`src/rtl/mem_arb_pkg.sv`:
```
// Shared types and helpers for the iCache/dCache main-memory arbiter.
package mem_arb_pkg;

    localparam int unsigned LINE_W_DEF = 128;
    localparam int unsigned ADDR_W_DEF = 32;
    localparam int unsigned CNT_W_DEF  = 32;

    typedef enum logic [1:0] {
        ARB_IDLE    = 2'd0,
        ARB_SERVE_I = 2'd1,
        ARB_SERVE_D = 2'd2
    } arb_state_t;

    typedef enum logic {
        REQ_I = 1'b0,
        REQ_D = 1'b1
    } arb_req_t;

    // Round-robin pick: a lone requester wins; on conflict the one not granted last wins.
    function automatic arb_req_t pick_winner(input logic     req_i,
                                             input logic     req_d,
                                             input arb_req_t last);
        arb_req_t win;
        win = REQ_I;
        if (req_i && req_d) begin
            win = (last == REQ_I) ? REQ_D : REQ_I;
        end else if (req_d) begin
            win = REQ_D;
        end
        return win;
    endfunction

endpackage

```
`src/rtl/mem_arbiter_sat_counter.sv`:
```
// Saturating up-counter with synchronous active-high clear; holds at all-ones.
module sat_counter #(
    parameter int unsigned W = 32
) (
    input  logic         clk,
    input  logic         reset,
    input  logic         i_inc,
    output logic [W-1:0] o_count
);

    logic [W-1:0] r_count;
    logic         w_full;

    assign w_full = (r_count == {W{1'b1}});

    // Count up on i_inc until every bit is set.
    always_ff @(posedge clk) begin
        if (reset) begin
            r_count <= '0;
        end else if (i_inc && !w_full) begin
            r_count <= r_count + W'(1);
        end
    end

    assign o_count = r_count;

endmodule

```
`src/rtl/mem_arbiter.sv`:
```
// Shares one main-memory line port between iCache and dCache, one transaction at a time.
module mem_arbiter
    import mem_arb_pkg::*;
#(
    parameter int unsigned CACHE_LINE_SIZE = LINE_W_DEF,
    parameter int unsigned ADDR_WIDTH      = ADDR_W_DEF,
    parameter int unsigned CNT_WIDTH       = CNT_W_DEF
) (
    input  logic                       clk,
    input  logic                       reset,
    input  logic                       in_i_read_en,
    input  logic                       in_i_write_en,
    input  logic [ADDR_WIDTH-1:0]      in_i_addr,
    input  logic [CACHE_LINE_SIZE-1:0] in_i_write_data,
    output logic [CACHE_LINE_SIZE-1:0] out_i_read_data,
    output logic                       out_i_ready,
    input  logic                       in_d_read_en,
    input  logic                       in_d_write_en,
    input  logic [ADDR_WIDTH-1:0]      in_d_addr,
    input  logic [CACHE_LINE_SIZE-1:0] in_d_write_data,
    output logic [CACHE_LINE_SIZE-1:0] out_d_read_data,
    output logic                       out_d_ready,
    output logic                       out_mem_read_en,
    output logic                       out_mem_write_en,
    output logic [ADDR_WIDTH-1:0]      out_mem_addr,
    output logic [CACHE_LINE_SIZE-1:0] out_mem_write_data,
    input  logic [CACHE_LINE_SIZE-1:0] in_mem_read_data,
    input  logic                       in_mem_ready,
    output logic                       out_busy,
    output logic [CNT_WIDTH-1:0]       out_i_wait_cycles,
    output logic [CNT_WIDTH-1:0]       out_d_wait_cycles
);

    arb_state_t                 r_state;
    arb_req_t                   r_last_grant;
    logic [ADDR_WIDTH-1:0]      r_addr;
    logic [CACHE_LINE_SIZE-1:0] r_wdata;
    logic                       r_mem_read_en;
    logic                       r_mem_write_en;

    logic                       w_req_i;
    logic                       w_req_d;
    logic                       w_idle;
    arb_req_t                   w_winner;
    logic                       w_grant_i;
    logic                       w_grant_d;
    logic                       w_sel_write;
    logic [ADDR_WIDTH-1:0]      w_sel_addr;
    logic [CACHE_LINE_SIZE-1:0] w_sel_wdata;
    logic                       w_inc_i;
    logic                       w_inc_d;

    // Request decode and grant selection; grants are only issued from IDLE.
    assign w_req_i   = in_i_read_en | in_i_write_en;
    assign w_req_d   = in_d_read_en | in_d_write_en;
    assign w_idle    = (r_state == ARB_IDLE);
    assign w_winner  = pick_winner(w_req_i, w_req_d, r_last_grant);
    assign w_grant_i = w_idle & w_req_i & (w_winner == REQ_I);
    assign w_grant_d = w_idle & w_req_d & (w_winner == REQ_D);

    // Steer the winner's request into the latch; read+write together counts as a write.
    assign w_sel_write = (w_winner == REQ_D) ? in_d_write_en   : in_i_write_en;
    assign w_sel_addr  = (w_winner == REQ_D) ? in_d_addr       : in_i_addr;
    assign w_sel_wdata = (w_winner == REQ_D) ? in_d_write_data : in_i_write_data;

    // Arbiter FSM: latch the granted request, hold the strobe until memory completes.
    always_ff @(posedge clk) begin
        if (reset) begin
            r_state        <= ARB_IDLE;
            r_last_grant   <= REQ_I;
            r_addr         <= '0;
            r_wdata        <= '0;
            r_mem_read_en  <= 1'b0;
            r_mem_write_en <= 1'b0;
        end else begin
            case (r_state)
                ARB_IDLE: begin
                    if (w_grant_i || w_grant_d) begin
                        r_state        <= w_grant_d ? ARB_SERVE_D : ARB_SERVE_I;
                        r_last_grant   <= w_winner;
                        r_addr         <= w_sel_addr;
                        r_wdata        <= w_sel_wdata;
                        r_mem_write_en <= w_sel_write;
                        r_mem_read_en  <= ~w_sel_write;
                    end
                end
                ARB_SERVE_I, ARB_SERVE_D: begin
                    if (in_mem_ready) begin
                        r_state        <= ARB_IDLE;
                        r_mem_read_en  <= 1'b0;
                        r_mem_write_en <= 1'b0;
                    end
                end
                default: begin
                    r_state        <= ARB_IDLE;
                    r_mem_read_en  <= 1'b0;
                    r_mem_write_en <= 1'b0;
                end
            endcase
        end
    end

    // Completion is forwarded in the same cycle memory reports it, only to the granted cache.
    assign out_i_ready     = (r_state == ARB_SERVE_I) & in_mem_ready;
    assign out_d_ready     = (r_state == ARB_SERVE_D) & in_mem_ready;
    assign out_i_read_data = in_mem_read_data;
    assign out_d_read_data = in_mem_read_data;

    assign out_mem_read_en    = r_mem_read_en;
    assign out_mem_write_en   = r_mem_write_en;
    assign out_mem_addr       = r_addr;
    assign out_mem_write_data = r_wdata;
    assign out_busy           = ~w_idle;

    // A requester waits in any cycle it asks, is not being served, and is not granted now.
    assign w_inc_i = w_req_i & (r_state != ARB_SERVE_I) & ~w_grant_i;
    assign w_inc_d = w_req_d & (r_state != ARB_SERVE_D) & ~w_grant_d;

    sat_counter #(.W(CNT_WIDTH)) u_i_wait (
        .clk     (clk),
        .reset   (reset),
        .i_inc   (w_inc_i),
        .o_count (out_i_wait_cycles)
    );

    sat_counter #(.W(CNT_WIDTH)) u_d_wait (
        .clk     (clk),
        .reset   (reset),
        .i_inc   (w_inc_d),
        .o_count (out_d_wait_cycles)
    );

endmodule

```
`config.mk`:
```
export PLATFORM = ihp-sg13g2
export DESIGN_NAME = mem_arbiter
export DESIGN_NICKNAME = d
export VERILOG_FILES = /design/src/rtl/mem_arb_pkg.sv /design/src/rtl/mem_arbiter_sat_counter.sv /design/src/rtl/mem_arbiter.sv
export SDC_FILE = /design/constraint.sdc
export NUM_CORES = 1
export LEC_CHECK = 0
export BUFFER_PORTS_ARGS = -buffer_cell sg13g2_buf_2
export CAP_MARGIN = 40
export CELL_PAD_IN_SITES_DETAIL_PLACEMENT = 0
export CELL_PAD_IN_SITES_GLOBAL_PLACEMENT = 1
export CORE_AREA = 25 25 297 300
export CTS_CLUSTER_DIAMETER = 60
export DETAILED_ROUTE_END_ITERATION = 6
export DIE_AREA = 0 0 322 325
export GPL_TIMING_DRIVEN = 1
export MAX_ROUTING_LAYER = Metal4
export PLACE_DENSITY_LB_ADDON = 0.1
export SYNTH_ARGS = -nofsm -noshare
export SYNTH_HDL_FRONTEND = slang
export SYNTH_HIERARCHICAL = 1
export SYNTH_SLANG_ARGS = --single-unit
```
`constraint.sdc`:
```
create_clock -name clk -period 2.1 [get_ports clk]
set_input_delay 0.21 -clock clk [delete_from_list [all_inputs] [get_ports clk]]
set_output_delay 0.21 -clock clk [all_outputs]
set_load 0.01 [all_outputs]
```
==> After elaboration in Yosys (flattened, before gate mapping) <==
Index checks and enable logic that the tools add are counted.
{ "word_totals": {"regBits": 229, "out_inout_bits": 485} }
{ "classes": {"n_addsub": 2, "n_eq_ne": 8, "n_mux": 15, "bitwise_logic": 17, "reduce_logical": 10} }
{ "ops": {"columns": ["operator", "n"], "rows": [
  ["$mux W128", 1],
  ["$add A32 B1 Y32 const B", 2],
  ["$eq A32 B32 Y1 const B", 2],
  ["$mux W32", 1],
  ["$and A1 B1 Y1", 10],
  ["$mux W1", 7],
  ["$mux W2", 3],
  ["$not A1 Y1", 5],
  ["$ne A2 B1 Y1 const B", 2],
  ["$ne A2 B2 Y1 const B", 2],
  ["$pmux W1 S2", 2],
  ["$pmux W2 S2", 1],
  ["$reduce_and A2 Y1", 2],
  ["$logic_and A1 B1 Y1", 3],
  ["$eq A2 B1 Y1 const B", 1],
  ["$eq A2 B2 Y1 const B", 1],
  ["$logic_not A1 Y1", 2],
  ["$logic_not A2 Y1", 1],
  ["$or A1 B1 Y1", 2],
  ["$reduce_or A2 Y1", 1],
  ["$logic_or A1 B1 Y1", 1]
]} }

==> Depth between registers and ports, before layout <==
Gate-level depths: netlist of the first run.
{ "depth": {"depth_word": 8, "depth_mapped": 11} }

==> Modules after synthesis <==
Netlist of the first run, hierarchy kept.
{ "modules_own_cells": {"columns": ["mod", "n_inst", "cells_per_inst", "area_each_um2", "seq_area_each_um2"], "rows": [
  ["mem_arbiter", 1, 1032, 15852.7, 8083.2],
  ["sat_counter", 2, 189, 3119.0, 1567.6]
]} }

==> Least setup slack after synthesis of the first run <==
No wires, ideal clock.
{ "synth_timing": {"path_kind": "in2reg", "startpoint": "in in_i_write_en", "endpoint": "reg u_i_wait.r_count[26] (netlist: u_i_wait/o_count[26])", "setup_ns": 0.126, "arrival_time_ns": 1.537, "required_ns": 1.974, "setup_slack_ns": 0.437, "cell_stages": 10, "cell_sequence": "o21ai_1 nand3_1 a21oi_1 nand3_1 buf_1 or4_1 or3_1 buf_1 or3_1 a21oi_1"} }
{ "synth_via": {"elab_chain_len": 8, "word_cells_on_any_way": 10} }
{ "synth_lines": {"columns": ["item", "line_no", "rtl"], "rows": [
  ["start, declared", "mem_arbiter.sv:12", "input logic in_i_write_en,"],
  ["$or A1 B1 Y1 (*)", "mem_arbiter.sv:54", "assign w_req_i = in_i_read_en | in_i_write_en;"],
  ["$logic_and A1 B1 Y1", "mem_arb_pkg.sv:25", "if (req_i && req_d) begin"],
  ["$mux W1", "mem_arb_pkg.sv:25", null],
  ["$not A1 Y1", "mem_arbiter.sv:58", "assign w_grant_i = w_idle & w_req_i & (w_winner == REQ_I);"],
  ["$and A1 B1 Y1", "mem_arbiter.sv:58", null],
  ["$not A1 Y1", "mem_arbiter.sv:116", "assign w_inc_i = w_req_i & (r_state != ARB_SERVE_I) & ~w_grant_i;"],
  ["$and A1 B1 Y1 (*)", "mem_arbiter.sv:116", null],
  ["named net w_inc_i", "mem_arbiter.sv:50", "logic w_inc_i;"],
  ["$logic_and A1 B1 Y1 (*)", "mem_arbiter_sat_counter.sv:20", "end else if (i_inc && !w_full) begin"],
  ["end signal, assigned", "mem_arbiter_sat_counter.sv:21", "r_count <= r_count + W'(1);"],
  ["end, declared", "mem_arbiter_sat_counter.sv:11", "logic [W-1:0] r_count;"]
]} }
The timed path passes the listed nets; every way through them passes the cells marked *.
A chain may end at the register's enable or synchronous reset.

==> Final worst setup path of the first run <==
{ "layout_timing": {"startpoint": "reg r_last_grant", "endpoint": "reg u_d_wait.r_count[31] (netlist: u_d_wait/o_count[31])"} }
{ "layout_via": {"elab_chain_len": 6} }
{ "layout_lines": {"columns": ["item", "line_no", "rtl"], "rows": [
  ["start, declared", "mem_arbiter.sv:35", "arb_req_t r_last_grant;"],
  ["start signal, assigned", "mem_arbiter.sv:80", "r_last_grant <= w_winner;"],
  ["$mux W1", "mem_arb_pkg.sv:26", "win = (last == REQ_I) ? REQ_D : REQ_I;"],
  ["$mux W1", "mem_arb_pkg.sv:25", null],
  ["$and A1 B1 Y1", "mem_arbiter.sv:59", "assign w_grant_d = w_idle & w_req_d & (w_winner == REQ_D);"],
  ["$not A1 Y1", "mem_arbiter.sv:117", "assign w_inc_d = w_req_d & (r_state != ARB_SERVE_D) & ~w_grant_d;"],
  ["$and A1 B1 Y1", "mem_arbiter.sv:117", null],
  ["named net w_inc_d", "mem_arbiter.sv:51", "logic w_inc_d;"],
  ["$logic_and A1 B1 Y1", "mem_arbiter_sat_counter.sv:20", null],
  ["end signal, assigned", "mem_arbiter_sat_counter.sv:21", null],
  ["end, declared", "mem_arbiter_sat_counter.sv:11", null]
]} }
The timed path passes the listed nets, and every way through them passes these cells.

==> flow_summary_export.csv, run 1 <==
group,metric,value,unit
synthesis,synth_most_common_cell,"buf_1",
synthesis,netlist_top_cells_area,"dfrbpq_1, buf_1, o21ai_1",
finish,layout.nets,2479,
timing,fin_crit,1.78,ns
die,floorplan.initialDensity,0.299,
global_route,grt_max_degree,9,
placement,io_buffers,555,
synthesis,yosys-top-cells-count,"buf_1, dfrbpq_1, o21ai_1",
setup_path,arrival,1.98,ns
pwr,p_leak,2950,nW
timing,slew_viol_final,0,
detailed_routing,drt_iter0_drc,478,
detailed_routing,wl_per_cell,37.7,µm
pwr,p_per_area,459,nW/µm²
die,tapCellCount,0,
clock_tree,path_clk_slew,0.03,ns
finish,drive_gt1_frac,0.312,
detailed_routing,route.detailed.drc,0,
die,coreArea,73800,µm²
setup_path,cp-start-kind,"register",
die,dieArea,105000,µm²
synthesis,yosys.cell_types.count,34,
die,io_pins,940,
clock_tree,cts_max_level,3,
die,fp-row-count,72,
detailed_routing,final_antenna_net_count,0,
timing,fin_setup_tns,0,ns
detailed_routing,firstDrtPassIters,5,
timing,maxSlewHeadroom,0.835,
setup_path,cp_data_required_time,2.30,ns
die,die_h,325,µm
synthesis,postSynthCellCount,1410,
timing,worstMarginPinSlew,0.415,ns
timing,period_share,0.848,
timing,grt_setup_unrepaired,"false",
global_route,grt.overflow.total,0,
run_status,outcome,"finished, final reports clean",
synthesis,ys_seq_area_frac,0.508,
global_route,antenna_found_initial,0,
synthesis,synth-seq-cells,229,
die,die_w,322,µm
synthesis,synth_area_leader_cell,"dfrbpq_1",
clock_tree,cts_setup_buffers,0,
finish,area_growth_syn_to_layout,30.6,%
timing,setup_violations,0,
finish,fin_cells,2046,
synthesis,synth_top_area_share,0.508,
clock_tree,cts.path.max_buffers,3,
placement,place_hpwl,66000,µm
global_route,grt_pass1_wl,106000,µm
flow_run,cap_violations,0,
detailed_routing,wirelength,77000,µm
setup_path,cp_max_fo,5,
detailed_routing,avgViaCountPerCell,5.50,
pwr,ir_worst_vdd,0.00631,V
min_path,hold_path_class,"input port to register",
clock_tree,cts_root_buffer,"buf_8",
placement,gp_congestion,0.798,
clock_tree,cts_buffers,49,
timing,max_freq,561,MHz
global_route,grt_pass1_vias,12400,
setup_path,path_class,"register to register",
clock_tree,cts_tree,"done",
clock_tree,cts_sinks,229,
clock_tree,ctsHoldBuffers,0,
clock_tree,ctsResizeCount,0,
global_route,grt_use_total,0.128,
setup_path,cp-end-kind,"register",
synthesis,synth.avg_cell_area,15.7,µm²
clock_tree,clock_latency,0.32,ns
synthesis,yosysWarnings,5,
finish,n_antenna_cell,0,
timing,hold_violations,0,
timing,drv_fanout,0,
synthesis,synth_flop_cell,"dfrbpq_1",
synthesis,synthesis.area,22100,µm²
placement,dp_cells,1973,
timing,finalClockSkew,0.0127,ns
detailed_routing,via_count,11200,
## where the power goes
part / switching (mW) / total, mW / internal (mW)
clock: 1.61 / 5.03 / 3.42
combinational: 0.879 / 1.51 / 0.628
sequential: 0.177 / 6.71 / 6.53
## metrics by stage
stage                     utilization  instance area [µm²]  setup WS (ns)  hold WS, ns  total power [mW]
after floorplan                     -                23700          0.437        0.298              7.64
after global placement          0.359                26500          0.102        0.308              8.29
after detailed placement        0.359                26500         0.0917        0.311              8.29
after CTS                       0.391                28900          0.308       0.0224              13.3
after global routing            0.391                28900         0.0983       0.0134              13.7
final                           0.391                28900          0.318       0.0615              13.3
## final timing paths
check                                        startpoint  slack [ns]                 endpoint  cells past startpoint
worst min register to register  out_mem_write_data[121]        0.32  out_mem_write_data[121]                      2
worst min-delay path                in_d_write_data[95]        0.06   out_mem_write_data[95]                      3
worst max-delay path                       r_last_grant        0.32     u_d_wait/o_count[31]                     10
worst max register to register             r_last_grant        0.32     u_d_wait/o_count[31]                     10
## sequential cells by signal, summed over array words and instances, names as in the netlist
name / flops
out_mem_addr: 32
u_d_wait/o_count: 32
u_i_wait/o_count: 32
out_mem_write_data: 128
out_mem_read_en: 1
r_last_grant: 1
r_state: 2
out_mem_write_en: 1
## placed cells by master (no fill, tap or decap)
| master | count |
|---|---|
| buf_2 | 563 |
| nor4_1 | 10 |
| buf_8 | 15 |
| nor3_1 | 77 |
| nor2b_1 | 14 |
| inv_4 | 4 |
| or2_1 | 2 |
| inv_1 | 164 |
| nor2_2 | 1 |
| nand4_1 | 16 |
| nand2_1 | 24 |
| buf_1 | 102 |
| and3_1 | 14 |
| inv_2 | 7 |
| nor2_1 | 65 |
| nand2_2 | 1 |
| and4_1 | 12 |
| a21o_1 | 2 |
| xnor2_1 | 14 |
| a221oi_1 | 1 |
| o21ai_1 | 195 |
| mux2_1 | 8 |
| or4_1 | 7 |
| and2_1 | 2 |
| nand3_1 | 16 |
| a21oi_1 | 42 |
| a21oi_2 | 3 |
| or3_1 | 19 |
| dfrbpq_1 | 229 |
| tiehi | 229 |
| a22oi_1 | 137 |
| nand2b_1 | 2 |
| xor2_1 | 4 |
| nor3_2 | 2 |
| buf_16 | 43 |
## layout make-up
cell class                      count  area, µm²
Multi-Input combinational cell    690       6830
Clock inverter                     18        132
Sequential cell                   229      11200
Inverter                          157        855
Clock buffer                       55       2230
Tie cell                          229       1660
Fill cell                        4801      45000
Timing Repair Buffer              668       5920
## metal layers
layer / GRT usage / vias up / routed length (µm)
Metal1: - / 5783 / -
Metal2: 0.182 / 5356 / 33500
Metal3: 0.186 / 104 / 42600
Metal4: 0.00169 / 0 / 961
Metal5: - / - / 0
## critical path: stages (launching register included)
cell and delay [ns]:
dfrbpq_1 0.20, o21ai_1 0.13, o21ai_1 0.11, nand2_1 0.09, inv_1 0.10, nand3_1 0.24
buf_1 0.15, nor3_1 0.18, and4_1 0.23, nand4_1 0.13, a21oi_1 0.09
## cell families after synthesis
family                 Yosys count  share of synthesized area
buffers and inverters          488                      0.182
multiplexers                     8                    0.00657
flip-flops                     229                      0.508
XOR/XNOR                        18                     0.0118
other                            3                   0.000986
AO/OA/AOI/OAI                  380                      0.168
AND/OR/NAND/NOR                284                      0.122
(Power assumes the default switching activity.)
==> run 2, diff against run 1 <==
- clock period: 2.1 -> 1.71 ns (I/O delays scaled with it)
==> flow_summary_export.csv, run 2 (synthesized netlist as in run 1, its figures left out) <==
group,metric,value,unit
pwr,p_per_area,529,nW/µm²
die,coreArea,73800,µm²
die,io_pins,940,
finish,design_area,31200,µm²
global_route,grt_max_degree,9,
pwr,ir_worst_vdd,0.0126,V
setup_path,r2r_slack,0.11,ns
timing,drv_fanout,0,
detailed_routing,via_count,11900,
global_route,metal2_usage,0.186,
detailed_routing,firstDrtPassIters,4,
die,die_w,322,µm
die,die_h,325,µm
detailed_routing,drt_iter0_drc,440,
min_path,hold_path_class,"input port to register",
timing,worstMarginPinSlew,0.334,ns
finish,layout_common_cells,"buf_2, tiehi, dfrbpq_1",
pwr,p_leak,2850,nW
finish,drive_gt1_frac,0.300,
clock_tree,path_clk_slew,0.02,ns
pwr,power,16.5,mW
clock_tree,cts_sinks,229,
global_route,grt_pass1_wl,109000,µm
placement,place_hpwl,66300,µm
clock_tree,cts_tree,"done",
placement,placed_area,26900,µm²
finish,area_growth_syn_to_layout,41.1,%
setup_path,arrival,1.79,ns
setup_path,cp_data_required_time,1.90,ns
finish,largest_reg_flops,128,
setup_path,path_class,"register to register",
die,dieArea,105000,µm²
run_status,outcome,"finished, final reports clean",
timing,fin_setup_tns,0,ns
placement,dp_slack,-0.0227,ns
finish,fillCellCount,4708,
global_route,grt_pass1_vias,13100,
timing,setup_violations,0,
detailed_routing,wirelength,78400,µm
timing,period_share,0.934,
detailed_routing,wl_per_cell,35.5,µm
die,tapCellCount,0,
global_route,grt_use_metal4,0.00169,
timing,fin_crit,1.60,ns
clock_tree,cts_root_buffer,"buf_8",
timing,max_freq,626,MHz
clock_tree,cts_buffers,48,
die,floorplan.initialDensity,0.299,
timing,hold_violations,0,
clock_tree,clock_latency,0.32,ns
timing,maxSlewHeadroom,0.867,
timing,slew_viol_final,0,
clock_tree,cts.path.max_buffers,3,
setup_path,cp_max_fo,6,
global_route,antenna_found_initial,1,
global_route,grt_use_total,0.130,
global_route,grt.overflow.total,0,
setup_path,cp-start-kind,"register",
flow_run,cap_violations,0,
setup_path,cp-end-kind,"register",
finish,final_util,0.422,
finish,final_common_cell,"buf_2",
placement,io_buffers,555,
timing,finalWorstSetupSlack,0.112,ns
global_route,use_metal3,0.188,
placement,gp_congestion,0.799,
global_route,top_usage_layer,"Metal3",
die,fp-row-count,72,
detailed_routing,route.detailed.drc,0,
detailed_routing,final_antenna_net_count,0,
detailed_routing,avgViaCountPerCell,5.38,
clock_tree,cts_max_level,3,
finish,layout.nets,2637,
timing,finalClockSkew,0.00848,ns
==> run 2: changes by cell type in the layout (fill, tap and decap cells not counted), moves of 2 or more <==
cell           delta
a21oi_1           -2
buf_2             +8
buf_8             +4
dlygate4sd3_1   +115
a21oi_2           +2
buf_4             +6
buf_1            +28
==> run 2: timing repair <==
action	in CTS	in global routing
gates resized for setup	0	8
setup buffers	0	3
endpoints found under the hold margin	104	11
setup endpoints to repair	0	24
hold buffers	104	11
==> run 2: critical path, cell delays in order, from the launching register on <==
cell      delay, ns
dfrbpq_2       0.19
o21ai_1        0.07
buf_2          0.09
o21ai_1        0.08
nand2_1        0.08
inv_2          0.05
nand3_1        0.11
buf_4          0.12
or4_1          0.19
or3_2          0.24
or3_1          0.17
a21oi_2        0.06
==> run 2: final cells by class <==
class	count	area, µm²	area share
flip-flops and latches	229	11200	0.360
repair buffers	827	8210	0.263
multi-input cells	690	6870	0.220
clock buffers	56	2240	0.0717
tie cells	229	1660	0.0533
inverters	157	856	0.0275
clock inverters	18	127	0.00407
diodes	1	5.44	0.000175
==> run 2: per-stage QoR <==
| stage | cells | hold WS, ns |
|---|---|---|
| after floorplan | 1636 | 0.281 |
| after global placement | 2012 | 0.308 |
| after detailed placement | 2014 | 0.315 |
| after CTS | 2192 | 0.000186 |
| after global routing | 2207 | 0.000418 |
| final | 2207 | 0.0370 |
==> run 2: power breakdown <==
group / internal (mW) / total [mW] / switching, mW
registers: 8.02 / 8.24 / 0.219
logic: 0.939 / 2.07 / 1.13
clock network: 4.20 / 6.17 / 1.97
total: 13.2 / 16.5 / 3.32
==> run 2: final timing paths <==
path / start / end / cells past startpoint
setup / recovery: r_last_grant / u_d_wait/o_count[27] / 11
hold / removal: in_d_write_data[30] / out_mem_write_data[30] / 3
setup reg to reg: r_last_grant / u_d_wait/o_count[27] / 11
hold reg to reg: u_i_wait/o_count[18] / u_i_wait/o_count[18] / 2
==> run 2: metal layers <==
| layer | vias up | routed length [µm] |
|---|---|---|
| Metal5 | - | 0 |
| Metal4 | 0 | 611 |
| Metal3 | 118 | 42500 |
| Metal2 | 5656 | 35400 |
| Metal1 | 6108 | - |
==> run 3, diff against run 2 <==
- PLACE_DENSITY_LB_ADDON: 0.1 -> 0.12
==> flow_summary_export.csv, run 3 (synthesized netlist as in run 1, its figures left out) <==
group,metric,value,unit
detailed_routing,wl_metal2,33300,µm
placement,gp_congestion,0.792,
die,dieArea,105000,µm²
placement,io_buffers,555,
die,fp-row-count,72,
global_route,grt_max_degree,9,
setup_path,cp_max_fo,7,
flow_run,cap_violations,0,
timing,setup_violations,0,
timing,hold_violations,0,
setup_path,arrival,1.79,ns
clock_tree,cts_max_level,3,
global_route,antenna_found_initial,0,
run_status,outcome,"finished, final reports clean",
setup_path,cp-start-kind,"register",
finish,drive_gt1_frac,0.304,
clock_tree,cts_tree,"done",
finish,final_common_cell,"buf_2",
timing,max_freq,622,MHz
timing,finalWorstSetupSlack,0.102,ns
timing,period_share,0.940,
finish,fillCellCount,4664,
timing,slew_viol_final,0,
finish,largest_reg_flops,128,
detailed_routing,avgViaCountPerCell,5.33,
placement,place_hpwl,64900,µm
die,tapCellCount,0,
finish,layout_common_cells,"buf_2, dfrbpq_1, tiehi",
placement,dp_cells,2014,
clock_tree,cts_sinks,229,
die,die_w,322,µm
detailed_routing,wirelength,76400,µm
timing,grt_setup_unrepaired,"false",
die,die_h,325,µm
timing,fin_hold_ws,0.0353,ns
min_path,hold_path_class,"input port to register",
timing,finalClockSkew,0.00660,ns
timing,maxSlewHeadroom,0.859,
detailed_routing,final_antenna_net_count,0,
detailed_routing,wl_metal4,616,µm
setup_path,cp-end-kind,"register",
detailed_routing,firstDrtPassIters,4,
clock_tree,cts.path.max_buffers,3,
finish,fin_cells,2204,
finish,n_antenna_cell,0,
pwr,p_per_area,533,nW/µm²
setup_path,cp_data_required_time,1.89,ns
clock_tree,clock_latency,0.31,ns
global_route,grt.overflow.total,0,
die,coreArea,73800,µm²
detailed_routing,metal3_length,42400,µm
timing,fin_crit,1.61,ns
setup_path,path_class,"register to register",
finish,layout.nets,2633,
timing,drv_fanout,0,
detailed_routing,via_count,11700,
finish,area_growth_syn_to_layout,41.5,%
pwr,ir_worst_vdd,0.0101,V
pwr,p_leak,2850,nW
die,floorplan.initialDensity,0.299,
timing,fin_setup_tns,0,ns
clock_tree,path_clk_slew,0.03,ns
pwr,power,16.7,mW
global_route,grt_pass1_vias,13100,
global_route,grt_use_total,0.127,
clock_tree,cts_buffers,47,
detailed_routing,drt_iter0_drc,484,
detailed_routing,wl_per_cell,34.7,µm
global_route,grt_pass1_wl,107000,µm
timing,worstMarginPinSlew,0.354,ns
detailed_routing,route.detailed.drc,0,
clock_tree,cts_root_buffer,"buf_8",
die,io_pins,940,
placement,dp_slack,-0.000570,ns
==> run 3: cell count changes in the layout (fill, tap and decap cells not counted), moves of 3 or more <==
cell,change
buf_8,+6
buf_1,-9
buf_2,+3
dlygate4sd3_1,-3
==> run 3: power breakdown <==
| group | internal, mW | switching (mW) |
|---|---|---|
| Clock | 4.36 | 1.96 |
| Combinational | 0.962 | 1.12 |
| Sequential | 8.02 | 0.228 |
| Total | 13.3 | 3.31 |
==> run 3: worst max-delay path: stages, from the launching register on <==
cell and delay (ns):
dfrbpq_1 0.19, o21ai_1 0.06, nand3_1 0.10, a21oi_1 0.16, buf_8 0.12, nand3_1 0.08
buf_4 0.11, or4_1 0.20, or3_1 0.21, or3_1 0.15, a21oi_1 0.09
==> run 3: cell type report <==
| type | count | area (µm²) | share of cell area |
|---|---|---|---|
| tie | 229 | 1660 | 0.0531 |
| sequential | 229 | 11200 | 0.359 |
| inverter | 157 | 856 | 0.0274 |
| timing repair buffer | 824 | 8240 | 0.264 |
| clock inverter | 16 | 109 | 0.00348 |
| clock buffer | 59 | 2330 | 0.0744 |
| multi-input combinational | 690 | 6850 | 0.219 |
==> run 3: routing by layer <==
layer	up-vias	track usage	share of wire
Metal1	6098	-	-
Metal2	5545	0.180	0.44
Metal3	103	0.187	0.56
Metal4	0	0.000562	0.0081
Metal5	-	-	0
==> run 3: final timing paths <==
check                              start                     end  slack, ns  depth (start not counted)
setup reg to reg            r_last_grant    u_i_wait/o_count[26]       0.10                         10
hold / removal       in_d_write_data[96]  out_mem_write_data[96]       0.04                          3
setup / recovery            r_last_grant    u_i_wait/o_count[26]       0.10                         10
hold reg to reg   out_mem_write_data[55]  out_mem_write_data[55]       0.32                          2
==> run 3: through the flow <==
stage | area [µm²] | util
5_1_grt | 31300 | 0.424
2_1_floorplan | 23700 | -
3_5_place_dp | 27000 | 0.365
4_1_cts | 31000 | 0.420
3_3_place_gp | 27000 | 0.365
6_report | 31300 | 0.424
==> run 3: what timing repair did <==
| item | CTS | global route |
|---|---|---|
| hold endpoints to repair | 100 | 12 |
| setup endpoints to repair | 0 | 8 |
| setup buffers | 0 | 3 |
| hold buffers | 100 | 12 |
| resized for setup | 0 | 4 |
